The PDK used here is ASAP7 with modified .lib files: the timing, capacitance and power values were changed, while the .lef, .gds and wire RC files are unchanged. All results below are for the modified .lib, and differ from what the original PDK gives.

<file path="config.mk">
export PLATFORM = asap7
export DESIGN_NAME = fetch_unit
export DESIGN_NICKNAME = d
export VERILOG_FILES = /design/src/rtl/fetch_pkg.sv /design/src/rtl/fetch_pc_reg.sv /design/src/rtl/fetch_unit.sv
export SDC_FILE = /design/constraint.sdc
export NUM_CORES = 1
export LEC_CHECK = 0
export ABC_AREA = 1
export CORE_MARGIN = 1
export CORE_UTILIZATION = 53
export CORNER = WC
export DETAILED_ROUTE_END_ITERATION = 8
export DONT_BUFFER_PORTS = 1
export PLACE_DENSITY_LB_ADDON = 0.08
export SLEW_MARGIN = 5
export SYNTH_ARGS = -nofsm -noshare
export SYNTH_HDL_FRONTEND = slang
export SYNTH_HIERARCHICAL = 1
export SYNTH_MINIMUM_KEEP_SIZE = 0
export SYNTH_SLANG_ARGS = --single-unit
export WC_NLDM_LIB_FILES = /design/modified/asap7sc7p5t_AO_RVT_SS_nldm_211120.lib /design/modified/asap7sc7p5t_INVBUF_RVT_SS_nldm_220122.lib /design/modified/asap7sc7p5t_OA_RVT_SS_nldm_211120.lib /design/modified/asap7sc7p5t_SIMPLE_RVT_SS_nldm_211120.lib /design/modified/asap7sc7p5t_SEQ_RVT_SS_nldm_220123.lib
</file>
<file path="constraint.sdc">
# times in ps, capacitances in fF
create_clock -name clk -period 496 [get_ports clk]
set_input_delay 74.4 -clock clk [delete_from_list [all_inputs] [get_ports clk]]
set_output_delay 74.4 -clock clk [all_outputs]
set_load 10 [all_outputs]
</file>
<file path="src/rtl/fetch_pkg.sv">
// Shared types and constants for the instruction fetch unit.
package fetch_pkg;

    localparam int INSTR_W = 32;
    localparam int ADDR_W  = 32;

    // First fetch address after reset unless the instance overrides it.
    localparam logic [ADDR_W-1:0] RESET_VECTOR_DEFAULT = 32'h0000_0000;

    // Two-bit state encoding; 2'b11 is unused and recovers to FETCH.
    typedef enum logic [1:0] {
        ST_FETCH   = 2'b00,
        ST_DISCARD = 2'b01,
        ST_HOLD    = 2'b10
    } fetch_state_t;

    // Force a byte address onto a word boundary.
    function automatic logic [ADDR_W-1:0] word_align(input logic [ADDR_W-1:0] addr);
        return addr & ~ADDR_W'(3);
    endfunction

endpackage

</file>
<file path="src/rtl/fetch_pc_reg.sv">
// Program counter register with next-pc select: redirect > +4 > hold.
module fetch_pc_reg
    import fetch_pkg::*;
#(
    parameter logic [ADDR_W-1:0] RESET_VECTOR = RESET_VECTOR_DEFAULT
) (
    input  logic              clk,
    input  logic              reset,
    input  logic              redirect_en,
    input  logic [ADDR_W-1:0] redirect_pc,
    input  logic              advance,
    output logic [ADDR_W-1:0] pc
);

    logic [ADDR_W-1:0] pc_plus4;
    logic [ADDR_W-1:0] pc_next;

    // Sequential increment; wraps from 32'hFFFF_FFFC to zero silently.
    assign pc_plus4 = pc + ADDR_W'(4);

    // Pick the next pc; a redirect always beats the sequential step.
    always_comb begin
        pc_next = pc;
        if (redirect_en) begin
            pc_next = word_align(redirect_pc);
        end else if (advance) begin
            pc_next = pc_plus4;
        end
    end

    // PC state; reset loads the (aligned) reset vector.
    always_ff @(posedge clk or negedge reset) begin
        if (!reset) begin
            pc <= word_align(RESET_VECTOR);
        end else begin
            // NOTE: state registers use non-blocking assignment so every flop
            // samples pre-edge values, independent of block ordering.
            pc <= pc_next;
        end
    end

endmodule

</file>
<file path="src/rtl/fetch_unit.sv">
// Instruction fetch stage: requests words from instruction memory, holds the
// latched instruction for decode, and handles redirects at any point of a
// memory transaction without ever withdrawing an issued request.
module fetch_unit
    import fetch_pkg::*;
#(
    parameter logic [ADDR_W-1:0] RESET_VECTOR = RESET_VECTOR_DEFAULT
) (
    input  logic               clk,
    input  logic               reset,
    output logic               imem_req,
    output logic [ADDR_W-1:0]  imem_addr,
    input  logic               imem_ack,
    input  logic [INSTR_W-1:0] imem_rdata,
    input  logic               redirect_valid,
    input  logic [ADDR_W-1:0]  redirect_pc,
    output logic               if_valid,
    input  logic               if_ready,
    output logic [INSTR_W-1:0] if_instr,
    output logic [ADDR_W-1:0]  if_pc,
    output logic [ADDR_W-1:0]  if_pc4
);

    fetch_state_t       state;
    fetch_state_t       state_next;
    logic               started;
    logic [ADDR_W-1:0]  pc;
    logic [ADDR_W-1:0]  discard_addr;
    logic [INSTR_W-1:0] ir;
    logic [ADDR_W-1:0]  ir_pc;
    logic               pc_redirect;
    logic               pc_advance;
    logic               capture;
    logic               save_addr;

    fetch_pc_reg #(
        .RESET_VECTOR (RESET_VECTOR)
    ) u_pc (
        .clk          (clk),
        .reset        (reset),
        .redirect_en  (pc_redirect),
        .redirect_pc  (redirect_pc),
        .advance      (pc_advance),
        .pc           (pc)
    );

    // FSM state register.
    always_ff @(posedge clk or negedge reset) begin
        if (!reset) begin
            state <= ST_FETCH;
        end else begin
            state <= state_next;
        end
    end

    // Next-state and datapath controls; nothing moves until the first edge
    // after reset release, so an early ack cannot be mistaken for data.
    always_comb begin
        // NOTE: every output of this block gets a default first so no path
        // leaves a signal unassigned and a latch is never inferred.
        state_next  = state;
        pc_redirect = 1'b0;
        pc_advance  = 1'b0;
        capture     = 1'b0;
        save_addr   = 1'b0;
        if (started) begin
            case (state)
                ST_FETCH: begin
                    if (redirect_valid) begin
                        // Data arriving with a redirect is stale; drop it.
                        pc_redirect = 1'b1;
                        if (!imem_ack) begin
                            save_addr  = 1'b1;
                            state_next = ST_DISCARD;
                        end
                    end else if (imem_ack) begin
                        capture    = 1'b1;
                        pc_advance = 1'b1;
                        state_next = ST_HOLD;
                    end
                end
                ST_DISCARD: begin
                    // Keep the old request alive; the latest redirect wins.
                    pc_redirect = redirect_valid;
                    if (imem_ack) begin
                        state_next = ST_FETCH;
                    end
                end
                ST_HOLD: begin
                    if (redirect_valid) begin
                        pc_redirect = 1'b1;
                        state_next  = ST_FETCH;
                    end else if (if_ready) begin
                        state_next = ST_FETCH;
                    end
                end
                default: begin
                    state_next = ST_FETCH;
                end
            endcase
        end
    end

    // Start flag, instruction register and the address of an abandoned request.
    always_ff @(posedge clk or negedge reset) begin
        if (!reset) begin
            // NOTE: every flop here gets an explicit reset value so the
            // interface is defined on the very first cycle after release.
            started      <= 1'b0;
            ir           <= '0;
            ir_pc        <= '0;
            discard_addr <= '0;
        end else begin
            started <= 1'b1;
            if (capture) begin
                ir    <= imem_rdata;
                ir_pc <= pc;
            end
            if (save_addr) begin
                discard_addr <= pc;
            end
        end
    end

    // Outputs decode registered state only; if_pc4 alone is arithmetic on if_pc.
    assign imem_req  = started && ((state == ST_FETCH) || (state == ST_DISCARD));
    assign imem_addr = (state == ST_DISCARD) ? discard_addr : pc;
    assign if_valid  = (state == ST_HOLD);
    assign if_instr  = ir;
    assign if_pc     = ir_pc;
    assign if_pc4    = ir_pc + ADDR_W'(4);

endmodule

</file>
<file path="asap7_excerpts/config.mk">
# From asap7/config.mk (excerpt)
# The design's config.mk overrides what is set with ?=.
export DONT_USE_CELLS          = *x1p*_ASAP7* *xp*_ASAP7*
export DONT_USE_CELLS          += SDF* ICG*
export MIN_ROUTING_LAYER       ?= M2
export MIN_CLK_ROUTING_LAYER   ?= M4
export MAX_ROUTING_LAYER       ?= M7
</file>
<file path="asap7_excerpts/tech.lef">
# From asap7/lef/asap7_tech_1x_201209.lef (excerpt)
LAYER M1
  TYPE ROUTING ;
  DIRECTION VERTICAL ;
  PITCH 0.036 ;
  WIDTH 0.018 ;
END M1
LAYER M2
  TYPE ROUTING ;
  DIRECTION HORIZONTAL ;
  WIDTH 0.018 ;
  PITCH 0.045 0.036 ;
END M2
LAYER M3
  TYPE ROUTING ;
  DIRECTION VERTICAL ;
  PITCH 0.036 ;
  WIDTH 0.018 ;
END M3
LAYER M4
  TYPE ROUTING ;
  DIRECTION HORIZONTAL ;
  PITCH 0.048 ;
  WIDTH 0.024 ;
END M4
LAYER M5
  TYPE ROUTING ;
  DIRECTION VERTICAL ;
  PITCH 0.048 ;
  WIDTH 0.024 ;
END M5
LAYER M6
  TYPE ROUTING ;
  DIRECTION HORIZONTAL ;
  PITCH 0.064 ;
  WIDTH 0.032 ;
END M6
LAYER M7
  TYPE ROUTING ;
  DIRECTION VERTICAL ;
  PITCH 0.064 ;
  WIDTH 0.032 ;
  TYPE ROUTING ;
  DIRECTION VERTICAL ;
END M7
# From asap7/lef/asap7sc7p5t_28_R_1x_220121a.lef (excerpt)
SITE asap7sc7p5t
  CLASS CORE ;
  SIZE 0.054 BY 0.270 ;
END asap7sc7p5t
</file>
<file path="asap7_excerpts/setRC.tcl">
# From asap7/setRC.tcl (excerpt)
# kohm/um and fF/um, for estimates until the routed wires are extracted.
set_layer_rc -layer M2 -resistance 4.62311E-02 -capacitance 1.84542E-01
set_layer_rc -layer M3 -resistance 3.63251E-02 -capacitance 1.53955E-01
set_layer_rc -layer M4 -resistance 2.03083E-02 -capacitance 1.89434E-01
set_layer_rc -layer M5 -resistance 1.93005E-02 -capacitance 1.71593E-01
set_layer_rc -layer M6 -resistance 1.18619E-02 -capacitance 1.76146E-01
set_layer_rc -layer M7 -resistance 1.25311E-02 -capacitance 1.47030E-01
set_wire_rc -signal -resistance 3.23151E-02 -capacitance 1.73323E-01
set_wire_rc -clock -resistance 5.13971E-02 -capacitance 1.44549E-01
</file>
<file path="asap7_excerpts/modified/cells.lib">
/* modified .lib (not the original values) */
/* An excerpt, not the whole library; the values are the modified ones that the flow read. Cells:
   for some kinds of gate, the type with the most total area after synthesis (run 1). It also covers
   part of the worst setup path after synthesis (run 1). Delay tables are given for some arcs of
   that path, cut to the rows and columns near its slews and loads. The other tables are samples,
   cut to their first index points. All files have the units and conditions of the first. Everything
   else is left out. */
/* /design/modified/asap7sc7p5t_AO_RVT_SS_nldm_211120.lib (modified) */
library (asap7sc7p5t_AO_RVT_SS_nldm_211120) {
  delay_model : table_lookup;
  capacitive_load_unit (1,ff);
  leakage_power_unit : "1pW";
  time_unit : "1ps";
  voltage_unit : "1V";
  input_threshold_pct_fall : 50;
  input_threshold_pct_rise : 50;
  nom_voltage : 0.63;
  output_threshold_pct_fall : 50;
  output_threshold_pct_rise : 50;
  slew_lower_threshold_pct_fall : 10;
  slew_lower_threshold_pct_rise : 10;
  slew_upper_threshold_pct_fall : 90;
  slew_upper_threshold_pct_rise : 90;
  lu_table_template (delay_template_7x7_x1) {
    variable_1 : input_net_transition;
    variable_2 : total_output_net_capacitance;
  }
  cell (AOI22x1_ASAP7_75t_R) {
    area : 0.1458;
    leakage_power () {
      value : 2174.2;
    }
    pin (Y) {
      direction : output;
      function : "(!A1 * !B1) + (!A1 * !B2) + (!A2 * !B1) + (!A2 * !B2)";
      timing () {
        related_pin : "A1";
        timing_sense : negative_unate;
        timing_type : combinational;
        cell_rise (delay_template_7x7_x1) {
          index_1 ("5, 10, 20");
          index_2 ("0.72, 1.44, 2.88");
          values ( \
            "20.3836, 25.8629, 36.7116", \
            "22.1905, 27.5607, 38.5071", \
            "25.7468, 31.0414, 42.0538" \
          );
        }
      }
    }
    pin (A1) {
      direction : input;
      capacitance : 0.760495;
      rise_capacitance : 0.760495;
      fall_capacitance : 0.750417;
    }
    pin (A2) {
      direction : input;
      capacitance : 0.864009;
      rise_capacitance : 0.864009;
      fall_capacitance : 0.863663;
    }
    pin (B1) {
      direction : input;
      capacitance : 0.693869;
      rise_capacitance : 0.693869;
      fall_capacitance : 0.691653;
    }
    pin (B2) {
      direction : input;
      capacitance : 0.79953;
      rise_capacitance : 0.79213;
      fall_capacitance : 0.79953;
    }
  }
}
/* /design/modified/asap7sc7p5t_INVBUF_RVT_SS_nldm_220122.lib (modified) */
library (asap7sc7p5t_INVBUF_RVT_SS_nldm_211120) {
  lu_table_template (delay_template_7x7_x1) {
    variable_1 : input_net_transition;
    variable_2 : total_output_net_capacitance;
  }
  cell (BUFx2_ASAP7_75t_R) {
    area : 0.0729;
    leakage_power () {
      value : 2508.25;
    }
    pin (Y) {
      direction : output;
      function : "A";
      timing () {
        related_pin : "A";
        timing_sense : positive_unate;
        timing_type : combinational;
        cell_rise (delay_template_7x7_x1) {
          index_1 ("5, 10, 20");
          index_2 ("1.44, 2.88");
          values ( \
            "18.5494, 22.5756", \
            "19.9912, 24.0355", \
            "22.7217, 26.7295" \
          );
        }
      }
    }
    pin (A) {
      direction : input;
      capacitance : 0.379875;
      rise_capacitance : 0.379875;
      fall_capacitance : 0.379781;
    }
  }
  cell (INVx1_ASAP7_75t_R) {
    area : 0.04374;
    leakage_power () {
      value : 671.8;
    }
    pin (Y) {
      direction : output;
      function : "!A";
      timing () {
        related_pin : "A";
        timing_sense : negative_unate;
        timing_type : combinational;
        cell_rise (delay_template_7x7_x1) {
          index_1 ("10, 20");
          index_2 ("2.88, 5.76, 11.52, 23.04");
          values ( \
            "17.7269, 30.4294, 55.8128, 106.585", \
            "20.2278, 32.9153, 58.2951, 109.1" \
          );
        }
      }
    }
    pin (A) {
      direction : input;
      capacitance : 0.654006;
      rise_capacitance : 0.654006;
      fall_capacitance : 0.653267;
    }
  }
}
/* /design/modified/asap7sc7p5t_OA_RVT_SS_nldm_211120.lib (modified) */
library (asap7sc7p5t_OA_RVT_SS_nldm_211120) {
  lu_table_template (delay_template_7x7_x1) {
    variable_1 : input_net_transition;
    variable_2 : total_output_net_capacitance;
  }
  cell (OAI21x1_ASAP7_75t_R) {
    area : 0.11664;
    leakage_power () {
      value : 3627.5;
    }
    pin (Y) {
      direction : output;
      function : "(!A1 * !A2) + (!B)";
      timing () {
        related_pin : "A1";
        timing_sense : negative_unate;
        timing_type : combinational;
        cell_rise (delay_template_7x7_x1) {
          index_1 ("5, 10");
          index_2 ("0.72, 1.44, 2.88");
          values ( \
            "19.3435, 25.329, 37.1163", \
            "21.1493, 27.1064, 38.9784" \
          );
        }
      }
    }
    pin (A1) {
      direction : input;
      capacitance : 0.98711;
      rise_capacitance : 0.98711;
      fall_capacitance : 0.977741;
    }
    pin (A2) {
      direction : input;
      capacitance : 0.839392;
      rise_capacitance : 0.839392;
      fall_capacitance : 0.837599;
    }
    pin (B) {
      direction : input;
      capacitance : 1.12086;
      rise_capacitance : 1.11997;
      fall_capacitance : 1.12086;
    }
  }
}
/* /design/modified/asap7sc7p5t_SIMPLE_RVT_SS_nldm_211120.lib (modified) */
library (asap7sc7p5t_SIMPLE_RVT_SS_nldm_211120) {
  lu_table_template (delay_template_7x7_x1) {
    variable_1 : input_net_transition;
    variable_2 : total_output_net_capacitance;
  }
  power_lut_template (power_template_7x7_x1) {
    variable_1 : input_transition_time;
    variable_2 : total_output_net_capacitance;
  }
  cell (AND2x2_ASAP7_75t_R) {
    area : 0.08748;
    leakage_power () {
      value : 2393.97;
    }
    pin (Y) {
      direction : output;
      function : "(A * B)";
      timing () {
        related_pin : "A";
        timing_sense : positive_unate;
        timing_type : combinational;
        cell_rise (delay_template_7x7_x1) {
          index_1 ("5, 10, 20");
          index_2 ("1.44, 2.88, 5.76");
          values ( \
            "31.4481, 37.7538, 48.86", \
            "33.0328, 39.3354, 50.4494", \
            "35.9441, 42.2271, 53.3376" \
          );
        }
      }
    }
    pin (A) {
      direction : input;
      capacitance : 0.340097;
      rise_capacitance : 0.340097;
      fall_capacitance : 0.332237;
    }
    pin (B) {
      direction : input;
      capacitance : 0.372695;
      rise_capacitance : 0.372315;
      fall_capacitance : 0.372695;
    }
  }
  cell (NAND2x1_ASAP7_75t_R) {
    area : 0.08748;
    leakage_power () {
      value : 1662.44;
    }
    pin (Y) {
      direction : output;
      function : "(!A) + (!B)";
      timing () {
        related_pin : "A";
        timing_sense : negative_unate;
        timing_type : combinational;
        cell_rise (delay_template_7x7_x1) {
          index_1 ("20, 40, 80");
          index_2 ("1.44, 2.88, 5.76");
          values ( \
            "22.1063, 30.3881, 46.7585", \
            "28.6378, 37.0633, 53.1105", \
            "38.7375, 49.5645, 66.6051" \
          );
        }
      }
      timing () {
        related_pin : "B";
        timing_sense : negative_unate;
        timing_type : combinational;
        cell_rise (delay_template_7x7_x1) {
          index_1 ("20, 40");
          index_2 ("1.44, 2.88, 5.76");
          values ( \
            "19.6413, 28.0429, 44.4906", \
            "25.8612, 34.5158, 50.8889" \
          );
        }
      }
      internal_power () {
        related_pin : "B";
        rise_power (power_template_7x7_x1) {
          index_1 ("5, 10, 20");
          index_2 ("0.72, 1.44, 2.88");
          values ( \
            "0.292636, 0.30179, 0.308448", \
            "0.280618, 0.292079, 0.300017", \
            "0.271285, 0.277467, 0.28904" \
          );
        }
      }
    }
    pin (A) {
      direction : input;
      capacitance : 0.832409;
      rise_capacitance : 0.832409;
      fall_capacitance : 0.803178;
    }
    pin (B) {
      direction : input;
      capacitance : 0.832;
      rise_capacitance : 0.831917;
      fall_capacitance : 0.832;
    }
  }
  cell (NOR2x1_ASAP7_75t_R) {
    area : 0.08748;
    leakage_power () {
      value : 1839.44;
    }
    pin (Y) {
      direction : output;
      function : "(!A * !B)";
      timing () {
        related_pin : "B";
        timing_sense : negative_unate;
        timing_type : combinational;
        cell_rise (delay_template_7x7_x1) {
          index_1 ("5, 10, 20");
          index_2 ("0.72, 1.44, 2.88");
          values ( \
            "9.38545, 13.0393, 20.1484", \
            "10.3916, 14.0619, 21.228", \
            "12.7156, 16.3603, 23.5782" \
          );
        }
      }
      internal_power () {
        related_pin : "B";
        rise_power (power_template_7x7_x1) {
          index_1 ("5, 10");
          index_2 ("0.72, 1.44");
          values ( \
            "0.193388, 0.196203", \
            "0.188203, 0.191579" \
          );
        }
      }
    }
    pin (A) {
      direction : input;
      capacitance : 0.752164;
      rise_capacitance : 0.730474;
      fall_capacitance : 0.752164;
    }
    pin (B) {
      direction : input;
      capacitance : 0.764523;
      rise_capacitance : 0.764523;
      fall_capacitance : 0.763145;
    }
  }
  cell (OR3x1_ASAP7_75t_R) {
    area : 0.08748;
    leakage_power () {
      value : 2187.17;
    }
    pin (Y) {
      direction : output;
      function : "(A) + (B) + (C)";
      timing () {
        related_pin : "A";
        timing_sense : positive_unate;
        timing_type : combinational;
        cell_rise (delay_template_7x7_x1) {
          index_1 ("5, 10");
          index_2 ("0.72, 1.44");
          values ( \
            "21.7534, 27.2643", \
            "23.7255, 29.2635" \
          );
        }
      }
    }
    pin (A) {
      direction : input;
      capacitance : 0.450327;
      rise_capacitance : 0.450327;
      fall_capacitance : 0.44972;
    }
    pin (B) {
      direction : input;
      capacitance : 0.41894;
      rise_capacitance : 0.413533;
      fall_capacitance : 0.41894;
    }
    pin (C) {
      direction : input;
      capacitance : 0.419368;
      rise_capacitance : 0.412042;
      fall_capacitance : 0.419368;
    }
  }
  cell (TIEHIx1_ASAP7_75t_R) {
    area : 0.04374;
    leakage_power () {
      value : 1.57993;
    }
    pin (H) {
      direction : output;
      function : "1";
    }
  }
  cell (XOR2x2_ASAP7_75t_R) {
    area : 0.16038;
    leakage_power () {
      value : 3390.28;
    }
    pin (Y) {
      direction : output;
      function : "(A * !B) + (!A * B)";
      timing () {
        related_pin : "A";
        timing_sense : positive_unate;
        timing_type : combinational;
        when : "!B";
        cell_rise (delay_template_7x7_x1) {
          index_1 ("5, 10, 20");
          index_2 ("1.44, 2.88, 5.76");
          values ( \
            "38.228, 45.2938, 57.4682", \
            "39.9136, 46.9644, 59.1302", \
            "42.8174, 49.8679, 62.0141" \
          );
        }
      }
    }
    pin (A) {
      direction : input;
      capacitance : 0.711694;
      rise_capacitance : 0.658146;
      fall_capacitance : 0.711694;
    }
    pin (B) {
      direction : input;
      capacitance : 0.756971;
      rise_capacitance : 0.756971;
      fall_capacitance : 0.750248;
    }
  }
}
/* /design/modified/asap7sc7p5t_SEQ_RVT_SS_nldm_220123.lib (modified) */
library (asap7sc7p5t_SEQ_RVT_SS_nldm_220123) {
  lu_table_template (delay_template_7x7) {
    variable_1 : input_net_transition;
    variable_2 : total_output_net_capacitance;
  }
  power_lut_template (passive_power_template_7x1) {
    variable_1 : input_transition_time;
  }
  cell (DFFASRHQNx1_ASAP7_75t_R) {
    area : 0.37908;
    leakage_power () {
      value : 5606.15;
    }
    pin (QN) {
      direction : output;
      function : "IQN";
      timing () {
        related_pin : "CLK";
        timing_sense : non_unate;
        timing_type : rising_edge;
        cell_rise (delay_template_7x7) {
          index_1 ("5, 10, 20");
          index_2 ("11.52, 23.04, 46.08");
          values ( \
            "129.668, 190.551, 311.793", \
            "131.189, 192.074, 313.306", \
            "134.243, 195.128, 316.367" \
          );
        }
      }
    }
    pin (CLK) {
      direction : input;
      capacitance : 0.325487;
      rise_capacitance : 0.325487;
      fall_capacitance : 0.325047;
      internal_power () {
        when : "(!D * !RESETN * !SETN * !QN)";
        rise_power (passive_power_template_7x1) {
          index_1 ("5, 10");
          values ( \
            "0.227127, 0.225445" \
          );
        }
      }
    }
    pin (D) {
      direction : input;
      capacitance : 0.395858;
      rise_capacitance : 0.395858;
      fall_capacitance : 0.39127;
    }
    pin (RESETN) {
      direction : input;
      capacitance : 0.528019;
      rise_capacitance : 0.528019;
      fall_capacitance : 0.525799;
    }
    pin (SETN) {
      direction : input;
      capacitance : 0.769807;
      rise_capacitance : 0.769807;
      fall_capacitance : 0.769425;
    }
    ff (IQN,IQNN) {
      clear : "!SETN";
      clocked_on : "CLK";
      next_state : "!D";
      preset : "!RESETN";
    }
  }
}
</file>
The following results are with the modified .lib, not the original.
======== After elaboration in Yosys (flattened, before gate mapping) ========
Index checks and enable logic that the tools add are counted.
storage, ports and cells
  bits in registers ....................... 131
  input bits .............................. 69
  output and inout port bits .............. 130
  word-level logic and storage cells ...... 41
operators by class
  add/subtract/negate cells ............... 2
  eq/ne operators ......................... 6
  multiplexer cells ....................... 21
  reductions and logical operators ........ 6
operators with widths
  operator                                               number
  2-to-1 mux 32 bit                                      3
  adder 32 x 3 -> 32 bit, second input constant          2
  2-to-1 mux 2 bit                                       6
  2-to-1 mux 1 bit                                       10
  inequality test 3 bit, second input constant           2
  case mux 2 bit (3 select lines)                        1
  AND reduction 5 bit                                    1
  inequality test 3 x 2 -> 1 bit, second input constant  1
  equality test 2 x 1 -> 1 bit, second input constant    1
  equality test 2 bit, second input constant             1
  zero test 2 bit                                        1
  inequality test 2 bit, second input constant           1
  case mux 1 bit (2 select lines)                        1
  nonzero test 2 bit                                     1
  OR reduction 2 bit                                     1
  logical AND 1 bit                                      1
  logical OR 1 bit                                       1

======== Longest topological paths before layout ========
Gate-level depths: netlist (run 1).
  depth in word-level cells ............... 6
  gate-level depth with buffers ........... 12
  depth with buffers taken out ............ 9

======== Hierarchy ========
Netlist (run 1), hierarchy kept.
modules (own cells, without submodules)
  module        instances  cells an instance  area an instance (um^2)  sequential area each (um^2)
  fetch_unit    1          781                100.369                  37.529
  fetch_pc_reg  1          348                39.366                   11.372

======== Least setup slack after synthesis (run 1) ========
Ideal clock, no wire load.
  kind .................................... register to output
  start ................................... register ir_pc[2], in the netlist if_pc[2]
  end ..................................... output port if_pc4[30]
  arrival time ............................ 370.4 ps
  data required time ...................... 421.6 ps
  path slack .............................. 51.2 ps
  stages on the path, launching flop included .. 9
  buffers on the path ..................... 0
  cell sequence ........................... DFFASRHQNx1 -> NOR2x1 -> NAND2x1 -> NOR2x1 -> NAND2x1 -> NOR2x1 -> NOR2x1 -> NOR2x1 -> INVx1
between the ends
  longest elaborated chain between the ends .. 1
RTL lines
  what                      RTL line           text
  start: declaration        fetch_unit.sv:30   logic [ADDR_W-1:0] ir_pc;
  start signal: assignment  fetch_unit.sv:117  ir_pc <= pc;
  adder 32 x 3 -> 32 bit    fetch_unit.sv:131  assign if_pc4 = ir_pc + ADDR_W'(4);
  end: declaration          fetch_unit.sv:21   output logic [ADDR_W-1:0] if_pc4
Every way passes these cells.

======== Worst setup path in the final report (run 1) ========
  start ................................... register ir_pc[2], in the netlist if_pc[2]
  end ..................................... output port if_pc4[18]
Same word-level chain as after synthesis.

======== Cells and area after synthesis (run 1), for the excerpt's cell types ========
instances and area
  cell                           number  total area (um^2)
  DFFASRHQNx1                    129     48.901
  NOR2x1                         240     20.995
  NAND2x1                        226     19.770
  INVx1                          199     8.704
  OAI21x1                        72      8.398
  AOI22x1                        27      3.937
  XOR2x2                         21      3.368
  BUFx2                          32      2.333
  AND2x2                         2       0.175
  OR3x1                          2       0.175
  TIEHIx1                        2       0.087
  types not in the excerpt (17)  177     22.891
  total                          1129    139.735

======== Worst setup path after synthesis (run 1), arc by arc ========
Ideal clock, no wire load.
launch
  kind .................................... register to output
  launch clock arrival .................... 0.0 ps
arcs
  cell         arc      edge in and out  input transition (ps)  load capacitance (fF)  cell delay (ps)
  DFFASRHQNx1  CLK->QN  rise->rise       0.0                    12.04                  130.9
  NOR2x1       A->Y     rise->fall       151.9                  2.35                   47.2
  NAND2x1      A->Y     fall->rise       48.3                   2.92                   39.9
  NOR2x1       A->Y     rise->fall       50.6                   3.18                   31.6
  NAND2x1      B->Y     fall->rise       35.3                   2.32                   29.6
  NOR2x1       A->Y     rise->fall       38.2                   0.76                   18.0
  NOR2x1       B->Y     fall->rise       16.8                   0.76                   12.2
  NOR2x1       B->Y     rise->fall       17.8                   0.65                   11.0
  INVx1        A->Y     fall->rise       13.2                   10.00                  49.9
at the end point
  arrival time ............................ 370.4 ps
  data required time ...................... 421.6 ps
  path slack .............................. 51.2 ps

The following results are with the modified .lib, not the original.
==> impl_metrics.ini, run 1 <==
[routing]
wl_mm = 2.81
vias = 9054
dr_wl_m3_mm = 1.35
first_pass_iters = 4
wl_m4_um = 278
initialDrtViolationCount = 138
drtAntennaViolNets = 0
drc = 0
via_per_inst = 6.36
drt-m2-wl_mm = 1.07
top_layer_used = M5
wl_per_cell_um = 1.97

[placed_design]
placedCellCount = 1354
portBuffers = 0
dp_hpwl_mm = 2.09
routabilityCongestion = 0.527
pre_cts_ws_ps = 64.3

[timing]
fmax_ghz = 2.10
whs_ps = 3.40
finalSetupViolations = 0
max_slew_margin_pct = 24.6
maxSlewViolCount = 0
finalWorstSetupSlack_ps = 20.4
period_needed_ps = 476
rsz0062_at_grt = true
fin_worst_skew_ps = 5.75
tightest_slew_ps = 241
finalHoldViolCount = 0
post-route-period-util_pct = 95.9
fin_tns_setup_ps = 0

[yosys]
synth_simple_gate_area_share_pct = 38.7
avgSynthCellArea_um2 = 0.124
synth_compound_area_share_pct = 13.3
synth_area_leaders = DFFASRHQNx1 (35%), NOR2x1 (15%), NAND2x1 (14%)
netlist_area_um2 = 140
synth_comb_area_leader = simple AND/OR/NAND/NOR gates
synth_cell_types = 28
synth_warnings = 33
synth_async_sr_flop_share_pct = 100
synth_xor_area_share_pct = 2.54
synth.top_cell.area_share_pct = 35.0
ys_ff_latch = 129
netlist_instances = 1129
synth_most_common_cell = NOR2x1
synth_ff_type = DFFASRHQNx1
synth.top_cells.by_count = NOR2x1 (240), NAND2x1 (226), INVx1 (199)
yosys.area.top_type = DFFASRHQNx1
yosysSeqAreaShare_pct = 35.0
synthAdderAreaFrac_pct = 0

[global_route]
grt_pass1_vias = 8276
track_usage_pct = 10.4
gr-total-overflow = 0
grt_pass1_wl_mm = 4.32
grt_max_degree = 130

[setup_path]
cp.required_ps = 422
cp_num_cells = 7
path_max_fanout = 4
critical_path.cell_chain = BUFx6f > NOR2x1 > NAND2x1 > NOR2x1 > NAND2x1 > XOR2x2 > BUFx6f
crit_path_start = if_pc[2]
cpMaxStageDelayCell = DFFASRHQNx1
max_stage_delay_ps = 67
critPathTopFamily = simple AND/OR/NAND/NOR gates
arrival_ps = 401
path_class = flip-flop to output pin
reg2regPathDepth = 9
critPathBufInv = 2
cp-start-kind = flip-flop
reg2reg_from = state[1]
worstSetupEndpointType = output pin

[pwr]
clkPwrFrac_pct = 13.7
peakVddDrop_v = 0.00683
p_leak_nw = 1860
p_total_mw = 2.08
combPwrFrac_pct = 62.0
pwr_density_cell_nw_per_um2 = 13300
switching_power_mw = 1.06
p_int_mw = 1.02
seqPwrFrac_pct = 24.3
p_sw_share_pct = 50.8

[clock_tree]
clock_sinks = 129
clk_pin_slew_worst_paths_ps = 16
clockBufferDepth = 2
cts_buffers = 17
htree_levels = 4
cts_setup_buffers = 0
cts_root_buf = BUFx4
clock_latency_ps = 81
cts_tree = done

[die]
die_y_um = 18.2
fp-row-count = 59
die_w_um = 18.2
initial_core_util_pct = 54.1
core_region_area_um2 = 258
dieArea_um2 = 333
ios = 199

[final_layout]
n_antenna_cell = 0
drive_gt1_share_pct = 16.0
num-nets-final = 1362
final-instance-count-excl-fill = 1424
syn2layout_area_growth_pct = 12.1

[flow_run]
max_cap_viol_count = 0

[outcome]
outcome = finished clean

[hold_path]
hp-class = input port to async pin
## metrics by stage
step / util [%] / instance area, um2
after floorplan: - / 145
after global placement: 57.7 / 149
after detailed placement: 57.7 / 149
after CTS: 60.5 / 156
after global routing: 60.7 / 157
final: 60.7 / 157
## repair_timing
item	CTS	global route
hold buffers	31	7
hold endpoints to repair	159	7
setup endpoints to repair	0	6
## path summary, 6_finish.rpt
check	to	slack [ps]
worst max-delay path	if_pc4[18]	20
worst min-delay path	if_instr[28]	3
worst max register to register	u_pc/pc[7]	67
worst min register to register	discard_addr[22]	79
max in group asynchronous	if_pc[23]	404
min in group clk	u_pc/pc[30]	9
## layout make-up
cell class                      count  area (um2)
Tap cell                          118        3.44
Fill cell                        1507         101
Timing Repair Buffer               75        8.27
Clock inverter                     13        1.02
Multi-Input combinational cell    732        76.3
Tie cell                          132        5.77
Sequential cell                   129        48.9
Inverter                          206        9.13
Clock buffer                       19        3.89
## state kept, by name, summed over array words and instances (netlist names)
name,cells
u_pc/pc,30
state,2
started,1
if_pc,32
discard_addr,32
if_instr,32
## per-layer routing
layer / up-vias / track usage (%)
M1: 3565 / -
M2: 4917 / 24.3
M3: 443 / 20.5
M4: 129 / 3.34
M5: 0 / 2.82
M6: 0 / 0
M7: - / 0
## cell families after synthesis
| group | after synthesis |
|---|---|
| other | 3 |
| AND/OR/NAND/NOR | 554 |
| flip-flops | 129 |
| AO/OA/AOI/OAI | 156 |
| XOR/XNOR | 22 |
| buffers and inverters | 265 |
## power by group through the flow
stage | clock network (mW) | logic, mW | registers [mW]
3_3_place_gp | 0 | 1.28 | 0.507
2_1_floorplan | 0 | 1.13 | 0.497
3_5_place_dp | 0 | 1.28 | 0.509
5_1_grt | 0.297 | 1.33 | 0.513
4_1_cts | 0.288 | 1.29 | 0.505
6_report | 0.285 | 1.29 | 0.504
## layout by cell type (no fill, tap or decap), types with 10 or more instances in the layout
| master | n |
|---|---|
| DFFASRHQNx1 | 129 |
| BUFx2 | 37 |
| NAND2x2 | 27 |
| NOR2x1 | 240 |
| NAND2x1 | 225 |
| AOI21x1 | 17 |
| TIEHIx1 | 130 |
| AOI22x1 | 27 |
| OA21x2 | 35 |
| INVx2 | 10 |
| BUFx10 | 16 |
| XOR2x2 | 21 |
| BUFx6f | 37 |
| OAI21x1 | 72 |
| INVx1 | 198 |
| NOR3x1 | 46 |
## worst reg2reg max path: cells and delay by family, from the launching register on
family,cells,stage delay (ps)
AO/OA/AOI/OAI,2,85
buffers and inverters,4,115
flip-flops,1,88
AND/OR/NAND/NOR,3,114
No activity file was read; power rests on OpenSTA's default activity.
==> run 2, diff against run 1 <==
--- a/config.mk
+++ b/config.mk
@@ -11,6 +11,7 @@
 export CORNER = WC
 export DETAILED_ROUTE_END_ITERATION = 8
 export DONT_BUFFER_PORTS = 1
+export HOLD_SLACK_MARGIN = 10.0
 export PLACE_DENSITY_LB_ADDON = 0.08
 export SLEW_MARGIN = 5
 export SYNTH_ARGS = -nofsm -noshare
The following results are with the modified .lib, not the original.
==> run 2 against run 1 <==
- power hardly changed
- die area stayed put
- fmax is 0.19% lower
- final cell count is 0.49% higher
- sequential share of layout area is 0.10 points lower
- clock power hardly changed
- non-clock buffer count is 7 higher
- first-iteration DRC count is 11% higher
- cell area is 0.33% higher
- wire length hardly changed
- register-to-register slack hardly changed
- via count is 0.47% higher
- largest cell class unchanged
==> impl_metrics.ini, run 2 (synthesized netlist as in run 1, its figures left out) <==
[clock_tree]
clock_latency_ps = 81
clk_pin_slew_worst_paths_ps = 15
cts_root_buf = BUFx4
cts_buffers = 17
cts_setup_buffers = 0
clockBufferDepth = 2
clock_sinks = 129
htree_levels = 4
cts_tree = done

[placed_design]
dp_hpwl_mm = 2.09
portBuffers = 0
routabilityCongestion = 0.527

[routing]
wl_mm = 2.81
via_per_inst = 6.36
wl_m4_um = 281
drtAntennaViolNets = 0
wl_per_cell_um = 1.96
drc = 0
first_pass_iters = 4
vias = 9097
drt-m2-wl_mm = 1.07
dr_wl_m3_mm = 1.35
initialDrtViolationCount = 153

[pwr]
p_leak_nw = 1870
pwr_density_cell_nw_per_um2 = 13200
peakVddDrop_v = 0.00684

[setup_path]
arrival_ps = 402
worstSetupEndpointType = output pin
r2r_slack_ps = 65
cp-start-kind = flip-flop
reg2reg_from = state[1]
max_stage_delay_ps = 72
timing.rr.end = u_pc/pc[7]
critPathBufInv = 2
reg2regPathDepth = 9
cpMaxStageDelayCell = DFFASRHQNx1
cp.required_ps = 422
path_max_fanout = 5
path_class = flip-flop to output pin
critical_path.cell_chain = BUFx6f > NOR2x1 > NAND2x1 > NOR2x1 > NAND2x1 > XOR2x2 > BUFx6f
critPathTopFamily = simple AND/OR/NAND/NOR gates

[final_layout]
mostFrequentLayoutCell = NOR2x1
drive_gt1_share_pct = 16.5
fillers = 1502
final_cell_mix = NOR2x1 (240), NAND2x1 (225), INVx1 (198)
n_antenna_cell = 0
syn2layout_area_growth_pct = 12.5
num-nets-final = 1369

[die]
initial_core_util_pct = 54.1
die_y_um = 18.2
fp-row-count = 59
core_region_area_um2 = 258
ios = 199
dieArea_um2 = 333
die_w_um = 18.2

[global_route]
grt_max_degree = 130
gr-total-overflow = 0
track_usage_pct = 10.4
grt_pass1_wl_mm = 4.33
grt_pass1_vias = 8330

[timing]
period_needed_ps = 476
finalHoldViolCount = 0
fin_worst_skew_ps = 5.70
post-route-period-util_pct = 96.1
whs_ps = 14.0
max_slew_margin_pct = 24.8
finalSetupViolations = 0
rsz0062_at_grt = true
tightest_slew_ps = 241
fin_tns_setup_ps = 0
fmax_ghz = 2.10
maxSlewViolCount = 0

[hold_path]
hp-class = input port to flip-flop
hold_start = redirect_pc[29]
min_delay_path_depth = 4
min_to = u_pc/pc[29]

[outcome]
outcome = finished clean

[flow_run]
max_cap_viol_count = 0
-- run 2: cell count changes in the layout (fill, tap and decap cells not counted) --
cell	change
BUFx2	+7
-- run 2: final cells by class --
type	instances	area, um2	area share (%)
Clock inverter	13	1.02	0.649
Inverter	206	9.13	5.81
Tap cell	118	3.44	2.19
Timing Repair Buffer	82	8.78	5.58
Sequential cell	129	48.9	31.1
Tie cell	132	5.77	3.67
Clock buffer	19	3.89	2.48
Multi-Input combinational cell	732	76.3	48.5
-- run 2: tightest hold or removal path: stages --
cell     delay (ps)
AOI22x1          13
INVx1             8
NOR2x1           10
INVx1             6
-- run 2: worst max-delay path by stage --
stage / start / endpoint / slack (ps) / cells past startpoint
2_1_floorplan: if_pc[2] / if_pc4[30] / 51 / 8
3_3_place_gp: state[1] / u_pc/pc[7] / 67 / 9
3_5_place_dp: state[1] / u_pc/pc[7] / 64 / 9
4_1_cts: if_pc[2] / if_pc4[15] / 13 / 7
5_1_grt: if_pc[2] / if_pc4[18] / -0.8 / 7
6_report: if_pc[2] / if_pc4[11] / 20 / 7
-- run 2: through the flow --
step | std cells | power [mW] | cell area, um2 | worst slack [ps] | utilization [%]
after floorplan | 1258 | 1.63 | 145 | 51.2 | -
after global placement | 1354 | 1.79 | 149 | 67.1 | 57.7
after detailed placement | 1354 | 1.79 | 149 | 64.3 | 57.7
after CTS | 1428 | 2.09 | 157 | 12.5 | 60.8
after global routing | 1431 | 2.14 | 157 | -0.830 | 60.9
final | 1431 | 2.08 | 157 | 19.5 | 60.9
-- run 2: where the power goes --
part	internal, mW	switching (mW)	leakage, nW	total (mW)
clock	0.192	0.0930	122	0.285
combinational	0.409	0.877	1330	1.29
sequential	0.419	0.0848	420	0.504
-- run 2: timing repair --
action / 4_1_cts / 5_1_grt
hold buffers: 42 / 3
endpoints found under the hold margin: 170 / 10
endpoints found under the setup margin: 0 / 6
-- run 2: per-layer routing --
metal	part of all wire (%)	track usage, %	vias up
M1	-	-	3579
M2	38	24.3	4962
M3	48	20.6	427
M4	10	3.35	129
M5	4.0	2.70	0
M6	0	0	0
M7	0	0	-
==> run 3, diff against run 2 <==
--- a/config.mk
+++ b/config.mk
@@ -7,12 +7,13 @@
 export LEC_CHECK = 0
 export ABC_AREA = 1
 export CORE_MARGIN = 1
-export CORE_UTILIZATION = 53
+export CORE_UTILIZATION = 64
 export CORNER = WC
 export DETAILED_ROUTE_END_ITERATION = 8
 export DONT_BUFFER_PORTS = 1
 export HOLD_SLACK_MARGIN = 10.0
 export PLACE_DENSITY_LB_ADDON = 0.08
+export RECOVER_POWER = 100
 export SLEW_MARGIN = 5
 export SYNTH_ARGS = -nofsm -noshare
 export SYNTH_HDL_FRONTEND = slang
The following results are with the modified .lib, not the original.
==> run 3 against run 2 <==
- the flow now finishes with violations (max-slew violations)
- global-route usage grew 1.4 points
- cell area shrank 0.90%
- setup slack got worse by 1.6 ps
- sequential cell count unchanged
- clock skew fell by 0.58 ps
- combinational power about the same
- non-clock buffer count up 2
- power decreased by 0.43%
- critical path depth is 1 lower
- die area fell by 15%
- largest cell class unchanged
- largest power group unchanged
==> impl_metrics.ini, run 3 (synthesized netlist as in run 1, its figures left out) <==
[timing]
fmax_ghz = 2.09
max_slew_margin_pct = -79.5
tightest_slew_ps = 574
fin_tns_setup_ps = 0
period_needed_ps = 478
maxSlewViolCount = 162
fin_worst_skew_ps = 5.12
finalHoldViolCount = 0
rsz0062_at_grt = true
post-route-period-util_pct = 96.4
finalSetupViolations = 0

[setup_path]
arrival_ps = 404
critPathTopFamily = simple AND/OR/NAND/NOR gates
cp_num_cells = 6
path_class = flip-flop to output pin
cpMaxStageDelayCell = XOR2x2
cp.required_ps = 422
cp-start-kind = flip-flop
r2r_slack_ps = 28
worstSetupEndpointType = output pin
path_max_fanout = 4
critical_path.cell_chain = BUFx6f > NOR2x1 > NAND2x1 > NOR2x1 > NAND2x1 > XOR2x2
setup.worst_path.end = if_pc4[14]
critPathBufInv = 1
max_stage_delay_ps = 104
reg2reg_from = state[1]
timing.rr.end = u_pc/pc[3]
reg2regPathDepth = 6
crit_path_start = if_pc[2]

[pwr]
switching_power_mw = 1.04
peakVddDrop_v = 0.00548
p_int_mw = 1.02
p_leak_nw = 1830
clkPwrFrac_pct = 14.7
seqPwrFrac_pct = 24.4
p_total_mw = 2.07
p_sw_share_pct = 50.4
pwr_density_cell_nw_per_um2 = 13300
combPwrFrac_pct = 60.8

[routing]
first_pass_iters = 4
wl_per_cell_um = 1.90
drc = 0
initialDrtViolationCount = 117
drtAntennaViolNets = 0
vias = 9228
wl_mm = 2.71
via_per_inst = 6.49

[die]
fp-row-count = 54
die_y_um = 16.8
core_region_area_um2 = 215
die_w_um = 16.8
ios = 199
initial_core_util_pct = 65.0
dieArea_um2 = 281

[final_layout]
syn2layout_area_growth_pct = 11.5
multiInputGateArea_um2 = 76.1
regArea_um2 = 48.9
num-nets-final = 1371
n_antenna_cell = 0
fillers = 1172
final_cell_mix = NOR2x1 (242), NAND2x1 (226), INVx1 (201)
drive_gt1_share_pct = 16.1
final_util_pct = 72.5
mostFrequentLayoutCell = NOR2x1

[global_route]
grt_max_degree = 130
grt_pass1_wl_mm = 4.26
track_usage_pct = 11.7
gr-total-overflow = 0
grt_pass1_vias = 8533

[hold_path]
hp-class = input port to flip-flop

[clock_tree]
cts_buffers = 17
clockBufferDepth = 2
clock_latency_ps = 80
cts_setup_buffers = 0
clock_sinks = 129
clk_pin_slew_worst_paths_ps = 14
cts_root_buf = BUFx4
htree_levels = 4
cts_tree = done

[placed_design]
portBuffers = 0
dp_hpwl_mm = 2.04
routabilityCongestion = 0.579

[flow_run]
max_cap_viol_count = 0

[outcome]
outcome = finished with violations
violations = max-slew violations
==> run 3: power by group through the flow <==
| stage | sequential [mW] | clock [mW] | combinational, mW |
|---|---|---|---|
| 3_3_place_gp | 0.507 | 0 | 1.29 |
| 6_report | 0.505 | 0.305 | 1.26 |
| 4_1_cts | 0.506 | 0.308 | 1.31 |
| 2_1_floorplan | 0.497 | 0 | 1.13 |
| 5_1_grt | 0.514 | 0.315 | 1.30 |
| 3_5_place_dp | 0.509 | 0 | 1.29 |
==> run 3: what timing repair did <==
| item | 4_1_cts | 5_1_grt |
|---|---|---|
| hold buffers | 41 | 3 |
| hold endpoints to repair | 169 | 3 |
| setup endpoints to repair | 0 | 1 |
==> run 3: worst min-delay path by stage <==
stage	to	cells past startpoint	start	slack (ps)
after CTS	u_pc/pc[23]	4	redirect_pc[23]	12
final	u_pc/pc[29]	4	redirect_pc[29]	15
after global placement	if_instr[29]	0	reset	55
after detailed placement	if_instr[29]	0	reset	55
after global routing	u_pc/pc[26]	4	redirect_pc[26]	11
after floorplan	discard_addr[0]	0	reset	51
==> run 3: metal layers <==
layer	global-route usage, %	vias to the layer above	wire [um]	share of wire, %
M7	0	-	0	0
M6	0	0	0	0
M5	3.00	0	100	3.7
M4	3.80	126	323	12
M3	24.0	561	1350	50
M2	26.7	4959	938	35
M1	-	3582	-	-
==> run 3: through the flow <==
stage | hold WS (ps) | setup slack, ps | area (um2) | instances
3_3_place_gp | 54.9 | 71.5 | 149 | 1347
3_5_place_dp | 54.6 | 70.0 | 149 | 1347
5_1_grt | 10.8 | -1.61 | 156 | 1422
4_1_cts | 11.8 | 13.5 | 157 | 1419
2_1_floorplan | 51.2 | 51.2 | 145 | 1258
6_report | 15.0 | 17.9 | 156 | 1422
==> run 3: final cells by class <==
type                       instances  area share, %
clock buffer                      23           3.02
sequential                       129           31.4
tie                              132           3.71
timing repair buffer              84           4.83
tap                              108           2.02
clock inverter                     8          0.346
multi-input combinational        732           48.8
inverter                         206           5.84
==> run 3: worst register-to-register path: cells and delay by family, from the launching register on <==
kind                   cells  stage delay [ps]
buffers and inverters      2              146
AOI/OAI and AO/OA          2              122
and+or+nand+nor            2               89
DFF                        1               84
